### config.mk
export PLATFORM = ihp-sg13g2
export DESIGN_NAME = vga_line_buffer
export DESIGN_NICKNAME = d
export VERILOG_FILES = /design/src/rtl/vga_line_buffer.sv
export SDC_FILE = /design/constraint.sdc
export NUM_CORES = 1
export LEC_CHECK = 0
export ABC_AREA = 1
export BUFFER_PORTS_ARGS = -buffer_cell sg13g2_buf_1
export CAP_MARGIN = 40
export CELL_PAD_IN_SITES_DETAIL_PLACEMENT = 1
export CELL_PAD_IN_SITES_GLOBAL_PLACEMENT = 2
export CORE_ASPECT_RATIO = 0.9
export CORE_MARGIN = 17
export CORE_UTILIZATION = 42
export DETAILED_ROUTE_END_ITERATION = 7
export PLACE_DENSITY = 0.82
export SLEW_MARGIN = 20
export SYNTH_ARGS = -nofsm -noshare
export SYNTH_HDL_FRONTEND = slang
export SYNTH_SLANG_ARGS = --single-unit
### constraint.sdc
create_clock -name clk -period 1.8 [get_ports clk]
set_input_delay 0.18 -clock clk [delete_from_list [all_inputs] [get_ports clk]]
set_output_delay 0.18 -clock clk [all_outputs]
set_load 0.01 [all_outputs]
### src/rtl/vga_line_buffer.sv
// Double-banked 480-pixel line buffer: a 16-bit word writer fills one bank while the reader serialises the other.
// Optional VGA_LINEBUF_STATUS_EN adds the saturating err_count port.
module vga_line_buffer #(
  parameter int unsigned WORD_W         = 16,
  parameter int unsigned WORDS_PER_LINE = 30
) (
  input  logic              clk,
  input  logic              rst_n,
  input  logic [WORD_W-1:0] wr_data,
  input  logic              wr_en,
  output logic              wr_ready,
  input  logic              line_start,
  input  logic              pix_en,
  output logic              pixel,
  output logic              underrun,
  output logic              overflow,
  input  logic              clr_flags
`ifdef VGA_LINEBUF_STATUS_EN
  ,
  output logic [7:0]        err_count
`endif
);

  localparam int unsigned PTR_W = (WORDS_PER_LINE > 1) ? $clog2(WORDS_PER_LINE) : 1;
  localparam int unsigned BIT_W = (WORD_W > 1) ? $clog2(WORD_W) : 1;
  localparam logic [PTR_W-1:0] WORD_LAST = PTR_W'(WORDS_PER_LINE - 1);
  localparam logic [BIT_W-1:0] BIT_LAST  = BIT_W'(WORD_W - 1);

  typedef enum logic {IDLE, SCAN} rd_state_t;

  logic [WORD_W-1:0] r_mem [2][WORDS_PER_LINE];
  logic [1:0]        r_full;
  logic              r_wr_sel;
  logic [PTR_W-1:0]  r_wr_ptr;
  logic              r_rd_sel;
  logic [PTR_W-1:0]  r_rd_word;
  logic [BIT_W-1:0]  r_rd_bit;
  rd_state_t         r_state;
  logic              r_pixel;
  logic              r_underrun;
  logic              r_overflow;

  logic              w_wr_accept;
  logic              w_wr_reject;
  logic              w_wr_last;
  logic              w_scan_last;
  logic              w_release;
  logic              w_start_sel;
  logic              w_start_ok;
  logic              w_underrun_ev;
  logic              w_rd_bit_val;
  logic [1:0]        w_full_nxt;

  assign wr_ready = ~r_full[r_wr_sel];
  assign pixel    = r_pixel;
  assign underrun = r_underrun;
  assign overflow = r_overflow;

  always_comb begin
    w_wr_accept   = wr_en & wr_ready;
    w_wr_reject   = wr_en & ~wr_ready;
    w_wr_last     = w_wr_accept && (r_wr_ptr == WORD_LAST);
    w_scan_last   = (r_state == SCAN) && pix_en && !line_start &&
                    (r_rd_word == WORD_LAST) && (r_rd_bit == BIT_LAST);
    w_release     = (r_state == SCAN) && (line_start || w_scan_last);
    // An aborted scan hands over to the other bank before the new line is judged.
    w_start_sel   = (r_state == SCAN) ? ~r_rd_sel : r_rd_sel;
    w_start_ok    = r_full[w_start_sel];
    w_underrun_ev = line_start && !w_start_ok;
    w_rd_bit_val  = r_mem[r_rd_sel][r_rd_word][r_rd_bit];
    w_full_nxt    = r_full;
    if (w_release) w_full_nxt[r_rd_sel] = 1'b0;
    if (w_wr_last) w_full_nxt[r_wr_sel] = 1'b1;
  end

  always_ff @(posedge clk) begin
    if (w_wr_accept) r_mem[r_wr_sel][r_wr_ptr] <= wr_data;
  end

  always_ff @(posedge clk or negedge rst_n) begin
    if (!rst_n) begin
      r_full     <= '0;
      r_wr_sel   <= 1'b0;
      r_wr_ptr   <= '0;
      r_underrun <= 1'b0;
      r_overflow <= 1'b0;
    end else begin
      r_full <= w_full_nxt;
      if (w_wr_accept) begin
        if (w_wr_last) begin
          r_wr_ptr <= '0;
          r_wr_sel <= ~r_wr_sel;
        end else begin
          r_wr_ptr <= r_wr_ptr + 1'b1;
        end
      end
      if (w_underrun_ev)  r_underrun <= 1'b1;
      else if (clr_flags) r_underrun <= 1'b0;
      if (w_wr_reject)    r_overflow <= 1'b1;
      else if (clr_flags) r_overflow <= 1'b0;
    end
  end

  always_ff @(posedge clk or negedge rst_n) begin
    if (!rst_n) begin
      r_state   <= IDLE;
      r_rd_sel  <= 1'b0;
      r_rd_word <= '0;
      r_rd_bit  <= '0;
      r_pixel   <= 1'b0;
    end else if (line_start) begin
      r_pixel   <= 1'b0;
      r_rd_sel  <= w_start_sel;
      r_rd_word <= '0;
      r_rd_bit  <= '0;
      r_state   <= w_start_ok ? SCAN : IDLE;
    end else if (pix_en) begin
      if (r_state == SCAN) begin
        r_pixel <= w_rd_bit_val;
        if (r_rd_bit == BIT_LAST) begin
          r_rd_bit <= '0;
          if (r_rd_word == WORD_LAST) begin
            r_rd_word <= '0;
            r_rd_sel  <= ~r_rd_sel;
            r_state   <= IDLE;
          end else begin
            r_rd_word <= r_rd_word + 1'b1;
          end
        end else begin
          r_rd_bit <= r_rd_bit + 1'b1;
        end
      end else begin
        r_pixel <= 1'b0;
      end
    end
  end

`ifdef VGA_LINEBUF_STATUS_EN
  logic [7:0] r_err_count;
  logic [1:0] w_err_inc;
  logic [8:0] w_err_sum;

  assign err_count = r_err_count;

  always_comb begin
    w_err_inc = {1'b0, w_underrun_ev} + {1'b0, w_wr_reject};
    w_err_sum = {1'b0, (clr_flags ? 8'd0 : r_err_count)} + {7'd0, w_err_inc};
  end

  always_ff @(posedge clk or negedge rst_n) begin
    if (!rst_n)          r_err_count <= '0;
    else if (w_err_sum[8]) r_err_count <= 8'hFF;
    else                 r_err_count <= w_err_sum[7:0];
  end
`endif

endmodule

* After elaboration in Yosys (flattened, before gate mapping)
Memory sizes are Yosys's and may differ from the RTL's.
Cells that the tools add are included.
** Storage, ports and cells
- Word-level logic and storage cells :: 106
- Memories :: 1
- Bits in writable memories :: 960
- Input port bits :: 22
- Register bits after elaboration :: 22
** Memory list
- r_mem :: words 2, bits a word 480, rd ports 1, clocked after Yosys merged registers in 0, wr ports 1, RTL line 31 : logic [WORD_W-1:0] r_mem [2][WORDS_PER_LINE];
** Cells by class
- Magnitude comparators :: 9
- Multiplexer cells :: 47
- Equal/unequal tests :: 3
- Reduce and logical (&&, ||, !) cells :: 23
- Bitwise logic cells :: 10
- Add/sub/neg operators :: 3
** Operators by type and width (number)
- $mux 480 :: 1
- $bmux 16 s5 :: 1
- $demux 16 s5 :: 1
- $mux 16 :: 3
- $mux 5 :: 6
- $mux 1 :: 26
- $mux 4 :: 4
- $ge 6x6->1 const B :: 2
- $not 5->6 :: 2
- $reduce_bool 2->1 :: 6
- $add 5x1->5 const B :: 2
- $eq 5x5->1 const B :: 2
- $logic_and 1x1->1 :: 10
- $lt 1x2->1 const B :: 3
- $lt 6x1->1 const B :: 1
- $lt 4x5->1 const B :: 1
- $add 4x1->4 const B :: 1
- $bmux 1 s4 :: 1
- $eq 4x4->1 const B :: 1
- $mux 2 :: 2
- $reduce_and 2->1 :: 2
- $reduce_and 4->1 :: 1
- $not 1->1 :: 3
- $reduce_and 3->1 :: 1
- 8 further kinds :: 12

* Depth between registers and ports, before layout
Gate-level depths: netlist of run 1.
- Word-level depth :: 9
- Depth in mapped cells :: 20
- Gate-level depth less buffers :: 16

* Least setup slack after synthesis of run 1
Ideal clock, no wire load.
- Path type :: flip-flop to flip-flop
- From :: register r_wr_sel
- To :: memory r_mem[1][0] (netlist bit)
- Slack :: 371 ps
- Clock period less this slack :: 1429 ps
- Stages on the path, launching flop included :: 14
- Arrival time :: 1301 ps
- Path through :: dfrbpq_1 > buf_16 > o21ai_1 > nand2_2 > buf_8 > inv_8 > nand2_2 > nor3_2 > nand2_2 > inv_4 > nand2_2 > buf_8 > buf_16 > o21ai_1
** On the way
- Word-level cells in the longest chain between the ends :: 6
** RTL lines
- from (decl) :: RTL line 33 : logic r_wr_sel;
- from (signal assigned) :: RTL line 92 : r_wr_sel <= ~r_wr_sel;
- $mux 1 (implied by the code) (2 in series) :: RTL line 54 : assign wr_ready = ~r_full[r_wr_sel];
- $not 1->1 :: RTL line 54
- named net wr_ready :: RTL line 11 : output logic wr_ready,
- $and 1x1->1 :: RTL line 60 : w_wr_accept = wr_en & wr_ready;
- $mux 1 :: RTL line 77 : if (w_wr_accept) r_mem[r_wr_sel][r_wr_ptr] <= wr_data;
- $mux 480 (implied by the code) :: RTL line 77
- to (decl) :: RTL line 31
The timed path passes the listed nets, and every way through them passes these cells. The select of a mux whose other input is x is not followed.

* Final worst setup path of run 1
- From :: register r_rd_sel
- To :: register r_pixel, in the netlist pixel
** On the way
- Word-level cells in the longest chain between the ends :: 9
** RTL lines
- from (decl) :: RTL line 35 : logic r_rd_sel;
- from (signal assigned) :: RTL line 113 : r_rd_sel <= w_start_sel;
- from (signal assigned) :: RTL line 124 : r_rd_sel <= ~r_rd_sel;
- $mem_v2 2x480
- $bmux 16 s5 :: RTL line 70 : w_rd_bit_val = r_mem[r_rd_sel][r_rd_word][r_rd_bit];
- $mux 16 (implied by the code) (2 in series) :: RTL line 70
- $bmux 1 s4 :: RTL line 70
- $mux 1 (implied by the code) :: RTL line 70
- $mux 1 :: RTL line 118 : if (r_state == SCAN) begin
- $mux 1 :: RTL line 117 : end else if (pix_en) begin
- $mux 1 :: RTL line 111 : end else if (line_start) begin
- to (signal assigned) :: RTL line 119 : r_pixel <= w_rd_bit_val;
- to (decl) :: RTL line 39 : logic r_pixel;
Every way passes these cells. The select of a mux whose other input is x is not followed.
A chain may end at the register's enable or synchronous reset.

==> results of run 1 <==
-- registers in the layout, indices dropped and copies added (netlist names) --
register	flops
overflow	1
pixel	1
r_full	2
r_mem	960
r_rd_bit	4
r_rd_sel	1
r_rd_word	5
r_state	1
r_wr_ptr	5
r_wr_sel	1
underrun	1
-- repair_timing --
action                                  CTS  global route
gates resized for setup                  41            39
endpoints found under the hold margin     8             0
endpoints found under the setup margin    2           167
setup buffers                            13            10
pin swaps                                14            13
hold buffers                              4             0
-- cell usage after synthesis --
cell type	number	area, sq um
nor2b_1	14	127
nand2_2	13	142
a21oi_1	204	1850
a22oi_1	37	401
and2_1	1	9.07
o21ai_1	1134	10300
nand2b_1	234	2120
inv_4	1	10.9
nor3_1	49	445
buf_4	172	2500
nand3_1	275	2490
inv_2	2	14.5
nand3b_1	41	521
buf_16	7	318
nor4_1	4	43.5
dfrbpq_1	982	48100
inv_1	247	1340
nor2_2	1	10.9
buf_2	201	1820
nand2_1	1847	13400
inv_8	1	18.1
buf_8	64	1510
xnor2_1	5	72.6
nor3_2	1	16.3
nor2_1	207	1500
buf_1	141	1020
mux2_1	3	54.4
tiehi	1	7.26
-- report_power, final --
part | total [mW] | switching [mW] | internal, mW
Sequential | 43.7 | 2.81 | 40.9
Combinational | 19.6 | 11.3 | 8.32
Clock | 21.5 | 7.19 | 14.3
Total | 84.8 | 21.3 | 63.6
-- kinds of logic after synthesis --
family,after synthesis,share of synthesized area (%)
simple gates,2687,23.1
compound gates,1375,13.9
flops,982,53.3
buf+inv,836,9.49
xor+xnor,5,0.0805
mux,3,0.0604
other cells,1,0.00805
-- critical path, stage by stage (launching register included) --
cell and delay, ps:
dfrbpq_2 210, buf_16 100, buf_1 80, buf_8 100, buf_8 90, buf_2 90
buf_2 130, buf_8 100, nand2_1 30, nand2_1 50, a22oi_1 170, nand2_1 100
nand2_1 70, nand2_2 80, nor2_1 80, nor2_1 40, nand2_1 40, nand3_1 80
nand2_1 60, nand3_1 80, nand3_1 60, nand2_1 50
-- per-layer routing --
metal	vias up	global-route usage, %	routed length (um)
Metal4	4	0.189	4780
Metal3	537	19.6	103000
Metal1	22200	-	-
Metal2	20200	28.5	122000
Metal5	-	0	11
-- worst max path at each step --
| stage | startpoint | endpoint | slack, ps |
|---|---|---|---|
| finish | r_rd_sel$_DFFE_PN0P_ | pixel$_DFFE_PN0P_ | -190 |
| floorplan | r_wr_sel$_DFFE_PN0P_ | r_mem[1][0]$_DFFE_PP_ | 370 |
| global placement | r_rd_sel$_DFFE_PN0P_ | pixel$_DFFE_PN0P_ | -480 |
| CTS | r_rd_sel$_DFFE_PN0P_ | pixel$_DFFE_PN0P_ | -230 |
| global route | r_rd_sel$_DFFE_PN0P_ | pixel$_DFFE_PN0P_ | -350 |
| detailed placement | r_rd_sel$_DFFE_PN0P_ | pixel$_DFFE_PN0P_ | -490 |
-- area by class of cell --
class	count	area, sq um	area share, %
Clock buffer	177	8030	7.21
Clock inverter	1	7.26	0.00651
Inverter	251	1400	1.26
Multi-Input combinational cell	4070	33600	30.2
Sequential cell	982	48100	43.2
Tie cell	960	6970	6.25
Timing Repair Buffer	1116	13300	11.9
-- through the flow --
step                      instances  setup TNS [ps]  cell area, sq um  hold WS, ps  worst slack (ps)
final                          7557            -189            111000          109              -189
after global routing           7557           -1110            111000         23.5              -348
after CTS                      7547            -227            111000         17.4              -227
after detailed placement       7352            -487            103000          278              -487
after global placement         7351            -478            103000          274              -478
after floorplan                6848               0             97100          261               371
==> results.cfg, run 1 <==
[worst_setup_path]
setup.worst_path.start_class = flop
timing.rr.end = pixel$_DFFE_PN0P_
path_max_fanout = 8
path_class = reg2reg
crit_required_ps = 2100
regToRegStartpoint = r_rd_sel$_DFFE_PN0P_
arrival_ps = 2290
r2r_cells = 21
end_kind = flop
r2r_setup_slack_ps = -190

[sta]
worst_slack_ps = -189
hold_viol = 0
slew-limit-headroom_pct = 79.6
timing.final.crit_share_pct = 110
fmax_ghz = 0.503
period_needed_ps = 1990
finalClockSkew_ps = 10.3
drv_fanout = 1
drv_slew = 0
rsz0062_at_grt = true
tightest_slew_ps = 512
setup_viol = 1

[yosys]
ys_ff_latch = 982
synthCells = 5889
postSynthAreaPerCell_sq_um = 15.3
netlist_area_sq_um = 90200
seq_area_frac_synth_pct = 53.3
ys_warn_count = 1
ys_types = 28

[status]
status = complete, but fails checks
violations = max-fanout violations, negative setup slack

[cts]
htree_levels = 5
cts_buffer_depth = 4
cts_buffers = 172
clk_latency_ps = 430
clkTransAtPathRegs_ps = 30
clock_tree.root_cell = buf_16
cts_sinks = 982
cts_tree = done

[route]
drtIter0Drc = 2079
vias = 42900
drt_first_pass_iters = 5
viasPerCell = 5.67
drc = 0
wl_mm = 230
wl_per_cell_um = 30.4
antenna_left = 0

[floorplanning]
core_sq_um = 212000
start_util_pct = 42.5
die_x_um = 522
io_pins = 26
rows = 115
taps = 0
die_y_um = 474
dieArea_sq_um = 247000

[global_route]
grt_first_pass_wirelength_mm = 341
grt_max_degree = 17
antenna_found_initial = 1
grt_usage_pct = 11.9
grt_pass1_vias = 45400
gr-total-overflow = 0

[layout]
utilization_pct = 52.5
final_common_cell = nand2_1
area_delta_synth_final_pct = 23.5
layout_common_cells = nand2_1 (1,833), o21ai_1 (1,134), dfrbpq_1 (979)
diodes = 0
nets = 7575
filler_cell_count = 14400
drive_gt1_share_pct = 11.5

[place]
gp_congestion = 0.450
io_buffers = 25
dp_hpwl_mm = 175

[min_path]
holdPathEnd = r_mem[1][170]$_DFFE_PP_
hold_class = in2reg
hold_start = wr_data[10]
min_path_cells = 4

[pwr]
p_per_area_nw_per_um2 = 762
ir_worst_vdd_mv = 84.0
p_leak_nw = 6240
power_mw = 84.8

[job]
maxCapViolations = 0
No activity file was read; power rests on OpenSTA's default activity.
==> run 2: changes to the inputs <==
--- a/config.mk
+++ b/config.mk
@@ -5,16 +5,16 @@
 export SDC_FILE = /design/constraint.sdc
 export NUM_CORES = 1
 export LEC_CHECK = 0
-export ABC_AREA = 1
 export BUFFER_PORTS_ARGS = -buffer_cell sg13g2_buf_1
 export CAP_MARGIN = 40
 export CELL_PAD_IN_SITES_DETAIL_PLACEMENT = 1
 export CELL_PAD_IN_SITES_GLOBAL_PLACEMENT = 2
 export CORE_ASPECT_RATIO = 0.9
 export CORE_MARGIN = 17
-export CORE_UTILIZATION = 42
+export CORE_UTILIZATION = 45
+export CTS_BUF_LIST = sg13g2_buf_8 sg13g2_buf_16
 export DETAILED_ROUTE_END_ITERATION = 7
-export PLACE_DENSITY = 0.82
+export PLACE_DENSITY = 0.77
 export SLEW_MARGIN = 20
 export SYNTH_ARGS = -nofsm -noshare
 export SYNTH_HDL_FRONTEND = slang
==> results.cfg, run 2 <==
[pwr]
clockPowerShare_pct = 29.3
ir_worst_vdd_mv = 12.4
p_sw_share_pct = 18.6
p_seq_share_pct = 53.8
p_per_area_nw_per_um2 = 703
p_leak_nw = 5590
combPwrFrac_pct = 16.8
power_switching_mw = 13.5
p_int_mw = 59.3
power_mw = 72.8

[yosys]
ys_ff_latch = 982
ys_types = 37
synth_comb_area_leader = multiplexers
netlist_area_sq_um = 84400
ys_warn_count = 1
synth_mux_area_share_pct = 31.6
synth_flop_cell = dfrbpq_1
ys_top_cells_by_area = dfrbpq_1 (57%), mux2_1 (22%), mux4_1 (10%)
synth_compound_area_share_pct = 2.35
synth_top_area_cell = dfrbpq_1
seq_area_frac_synth_pct = 57.0
synth_top_area_share_pct = 57.0
synthXorXnorAreaFrac_pct = 0.155
yosys.area_share.simple_pct = 3.56
synthMostInstantiatedCell = mux2_1
postSynthAreaPerCell_sq_um = 27.0
synth_commonest_cells = mux2_1 (1,005), dfrbpq_1 (982), mux4_1 (221), buf_1 (138), buf_4 (114)
synthCells = 3126

[cts]
cts_tree = done
cts_sinks = 982
cts_buffers = 172
clk_latency_ps = 410
clkTransAtPathRegs_ps = 30
clock_tree.root_cell = buf_16
htree_levels = 5
cts_buffer_depth = 4

[sta]
finalClockSkew_ps = 10.3
drv_slew = 0
hold-worst-slack_ps = 101
fmax_ghz = 0.506
slew-limit-headroom_pct = 75.8
setup_viol = 1
tightest_slew_ps = 607
hold_viol = 0
worst_slack_ps = -175
rsz0062_at_grt = true
period_needed_ps = 1970
timing.final.crit_share_pct = 110
drv_fanout = 2

[place]
place_inst = 4397
gp_congestion = 0.479
post_dp_cell_area_sq_um = 95100
dp_hpwl_mm = 140
io_buffers = 25

[floorplanning]
dieArea_sq_um = 218000
rows = 108
start_util_pct = 45.3
die_y_um = 445
taps = 0
io_pins = 26
core_sq_um = 186000
die_x_um = 490

[global_route]
grt_usage_pct = 10.8
gr-total-overflow = 0
grt_pass1_vias = 31400
grt_max_degree = 17
grt_first_pass_wirelength_mm = 264
antenna_found_initial = 1

[job]
maxCapViolations = 0

[worst_setup_path]
path_class = reg2reg
r2r_cells = 10
critPathSlowestCell = nand4_1
timing.rr.end = pixel$_DFFE_PN0P_
regToRegStartpoint = r_rd_word[2]$_DFFE_PN0P_
cp_num_buf_inv = 2
r2r_setup_slack_ps = -170
cp_slowest_stage_delay_ps = 370
crit_required_ps = 2080
arrival_ps = 2260
crit_chain = buf_8 > nand2b_1 > nor2_1 > buf_2 > a22oi_1 > nand4_1 > nand3_1 > nand3_1 > o21ai_1 > a22oi_1
end_kind = flop
setup.worst_path.start_class = flop
path_delay_family = simple AND/OR/NAND/NOR gates
path_max_fanout = 8

[route]
vias = 27700
viasPerCell = 6.03
wl_mm = 183
drc = 0
antenna_left = 0
drtIter0Drc = 1252
drt_first_pass_iters = 5
wl_per_cell_um = 39.9

[layout]
layout_common_cells = mux2_1 (1,004), dfrbpq_1 (980), tiehi (960)
layout.cells.non_filler = 4593
filler_cell_count = 10500
largest_reg_flops = 960
utilization_pct = 55.7
top_regs = r_mem (960), r_rd_word (5), r_wr_ptr (5)
nets = 4610
largest_register = r_mem
final_common_cell = mux2_1
drive_gt1_share_pct = 12.5
stdcell_area_sq_um = 104000
area_delta_synth_final_pct = 22.8

[min_path]
holdPathEnd = overflow$_DFFE_PN0P_
hold_class = in2reg
min_path_cells = 3
hold_start = wr_en

[status]
status = complete, but fails checks
violations = max-fanout violations, negative setup slack
==> run 2: cell types whose count changed in the layout (fill, tap and decap cells not counted), moves of 163 or more <==
cell	delta
inv_1	-233
a21oi_1	-178
mux4_1	+221
nand2_1	-1755
mux2_1	+1001
nand2b_1	-163
o21ai_1	-1066
nand3_1	-239
==> run 2: how the worst max path moves through the flow <==
| stage | from | to | slack (ps) | cells past startpoint |
|---|---|---|---|---|
| 2_1_floorplan | r_rd_sel$_DFFE_PN0P_ | pixel$_DFFE_PN0P_ | 290 | 10 |
| 3_3_place_gp | r_rd_word[0]$_DFFE_PN0P_ | pixel$_DFFE_PN0P_ | -280 | 13 |
| 3_5_place_dp | r_rd_word[0]$_DFFE_PN0P_ | pixel$_DFFE_PN0P_ | -260 | 13 |
| 4_1_cts | r_rd_sel$_DFFE_PN0P_ | pixel$_DFFE_PN0P_ | -100 | 12 |
| 5_1_grt | r_rd_sel$_DFFE_PN0P_ | pixel$_DFFE_PN0P_ | -220 | 12 |
| 6_report | r_rd_word[2]$_DFFE_PN0P_ | pixel$_DFFE_PN0P_ | -170 | 10 |
==> run 2: through the flow <==
step	TNS, ps	setup slack [ps]
after floorplan	0	295
after global placement	-285	-285
after detailed placement	-264	-264
after CTS	-102	-102
after global routing	-223	-223
final	-175	-175
==> run 2: cells by family (layout without fill, tap and decap cells) <==
group,after synthesis,after routing
mux,1226,1226
flops,982,982
buf+inv,384,891
simple gates,341,341
compound gates,183,183
xor+xnor,9,9
other cells,1,961
==> run 2: layout make-up <==
cell class | instances | area [sq um] | area share (%)
clock inverters | 1 | 7.26 | 0.00701
diodes | 1 | 5.44 | 0.00525
repair buffers | 699 | 8580 | 8.28
multi-input cells | 1759 | 31800 | 30.7
clock buffers | 177 | 8030 | 7.75
inverters | 14 | 85.3 | 0.0823
tie cells | 960 | 6970 | 6.73
flip-flops and latches | 982 | 48100 | 46.4
==> run 2: worst register-to-register path, delay by kind of cell (launching register included) <==
family | cells | stage delay, ps
DFF | 1 | 220
and+or+nand+nor | 5 | 890
AOI/OAI and AO/OA | 3 | 440
buffers and inverters | 2 | 310
==> run 2: what timing repair did <==
action / CTS / global route
endpoints found under the setup margin: 1 / 96
setup buffers: 11 / 3
resized for setup: 26 / 8
hold buffers: 3 / 0
pin swaps: 14 / 4
endpoints found under the hold margin: 4 / 0
==> run 2: power by group through the flow <==
| stage | Clock (mW) | Combinational, mW | Sequential (mW) |
|---|---|---|---|
| 5_1_grt | 22.3 | 13.1 | 39.6 |
| 4_1_cts | 21.5 | 12.3 | 39.2 |
| 3_5_place_dp | 0 | 12.0 | 39.5 |
| 3_3_place_gp | 0 | 11.9 | 39.4 |
| 6_report | 21.4 | 12.3 | 39.2 |
| 2_1_floorplan | 0 | 9.14 | 38.6 |
==> run 2: metal layers <==
metal,up-vias,GRT usage (%),routed length [um]
Metal5,-,0.0338,251
Metal1,14400,-,-
Metal4,15,0.132,1970
Metal3,232,18.3,85300
Metal2,13000,25.2,95600
==> run 3: changes to the inputs <==
--- a/config.mk
+++ b/config.mk
@@ -15,6 +15,7 @@
 export CTS_BUF_LIST = sg13g2_buf_8 sg13g2_buf_16
 export DETAILED_ROUTE_END_ITERATION = 7
 export PLACE_DENSITY = 0.77
+export RECOVER_POWER = 100
 export SLEW_MARGIN = 20
 export SYNTH_ARGS = -nofsm -noshare
 export SYNTH_HDL_FRONTEND = slang
==> results.cfg, run 3 (synthesis results as in run 2) <==
[route]
metal3_wirelength_mm = 85.3
metal2_length_mm = 95.4
wl_mm = 183
drtIter0Drc = 1280
metal4_wirelength_mm = 2.23
drt_first_pass_iters = 5
antenna_left = 0
wl_per_cell_um = 39.9
viasPerCell = 6.04
vias = 27800
drc = 0

[floorplanning]
rows = 108
io_pins = 26
start_util_pct = 45.3
die_y_um = 445
taps = 0
core_sq_um = 186000
die_x_um = 490
dieArea_sq_um = 218000

[worst_setup_path]
critPathSlowestCell = nand4_1
path_class = reg2reg
arrival_ps = 2260
crit_chain = buf_2 > buf_8 > buf_8 > buf_1 > mux4_1 > a22oi_1 > nand4_1 > nand3_1 > nand3_1 > o21ai_1 > a22oi_1
setup.worst_path.start_class = flop
crit_required_ps = 2080
path_max_fanout = 8
end_kind = flop
cp_slowest_stage_delay_ps = 380

[cts]
clkTransAtPathRegs_ps = 30
clock_tree.root_cell = buf_16
cts_tree = done
cts_buffers = 172
cts_buffer_depth = 4
clk_latency_ps = 410
htree_levels = 5
cts_sinks = 982

[sta]
setup_viol = 58
timing.final.crit_share_pct = 110
tightest_slew_ps = 607
drv_slew = 0
worst_slack_ps = -175
fmax_ghz = 0.506
finalClockSkew_ps = 11.9
slew-limit-headroom_pct = 75.8
drv_fanout = 3
hold_viol = 0
rsz0062_at_grt = true
period_needed_ps = 1970

[job]
maxCapViolations = 0

[global_route]
grt_max_degree = 17
antenna_found_initial = 1
gr-total-overflow = 0
grt_pass1_vias = 31400
grt_first_pass_wirelength_mm = 264
grt_usage_pct = 10.8

[min_path]
hold_class = in2reg

[layout]
drive_gt1_share_pct = 11.6
area_delta_synth_final_pct = 22.1
nets = 4610
top_regs = r_mem (960), r_rd_word (5), r_wr_ptr (5)
stdcell_area_sq_um = 103000
largest_register = r_mem
final_common_cell = mux2_1
largest_reg_flops = 960
layout_common_cells = mux2_1 (1,004), dfrbpq_1 (980), tiehi (960)

[status]
violations = max-fanout violations, negative setup slack
status = complete, but fails checks

[place]
gp_congestion = 0.479
dp_hpwl_mm = 140
io_buffers = 25
post_dp_cell_area_sq_um = 95100

[pwr]
ir_worst_vdd_mv = 12.4
p_leak_nw = 5610
p_per_area_nw_per_um2 = 706
power_mw = 72.8
## run 3: cell type report
type,instances,area (sq um)
clock inverters,1,7.26
clock buffers,177,8030
tie cells,960,6970
multi-input cells,1759,31800
inverters,14,85.3
flip-flops and latches,982,48100
diodes,2,10.9
repair buffers,699,8060
fillers,10600,83100
## run 3: power breakdown
| part | total, mW | switching, mW | internal, mW |
|---|---|---|---|
| clock network | 21.4 | 7.05 | 14.3 |
| registers | 39.2 | 1.96 | 37.2 |
| logic | 12.2 | 4.50 | 7.70 |
## run 3: path summary, 6_finish.rpt
check | from | end | slack [ps] | cells past startpoint
hold reg to reg | underrun$_DFFE_PN0P_ | underrun$_DFFE_PN0P_ | 300 | 2
setup reg to reg | r_rd_word[0]$_DFFE_PN0P_ | pixel$_DFFE_PN0P_ | -170 | 11
max in group asynchronous | rst_n | r_rd_bit[2]$_DFFE_PN0P_ | 1200 | 2
hold / removal | wr_en | overflow$_DFFE_PN0P_ | 90 | 3
setup / recovery | r_rd_word[0]$_DFFE_PN0P_ | pixel$_DFFE_PN0P_ | -170 | 11
min in group asynchronous | rst_n | overflow$_DFFE_PN0P_ | 190 | 1
## run 3: routing by layer
| metal | global-route usage (%) | vias up | part of all wire (%) |
|---|---|---|---|
| Metal5 | 0.0338 | - | 0.14 |
| Metal2 | 25.2 | 13100 | 52 |
| Metal3 | 18.3 | 255 | 47 |
| Metal4 | 0.132 | 12 | 1.2 |
| Metal1 | - | 14400 | - |
## run 3: critical path, delay by kind of cell, from the launching register on
family / cells / cell delay [ps]
AO/OA/AOI/OAI: 3 / 400
buffers and inverters: 4 / 460
flip-flops: 1 / 210
multiplexers: 1 / 160
AND/OR/NAND/NOR: 3 / 620
## run 3: through the flow
stage          cells  hold WS (ps)  setup TNS, ps  utilization (%)  setup WS (ps)
3_3_place_gp    4397           279           -285             51.1           -285
6_report        4594          90.8           -792             55.3           -175
3_5_place_dp    4397           292           -264             51.1           -264
2_1_floorplan   4085           277              0                -            295
5_1_grt         4592          6.17         -51420             55.3           -223
4_1_cts         4589          1.09           -102             55.6           -102
## run 3: timing repair
action                                 in CTS  in global routing
setup buffers                              11                  3
hold buffers                                3                  0
endpoints found under the hold margin       4                  0
pin swaps                                  14                  4
setup endpoints to repair                   1                 96
resized for setup                          26                  8
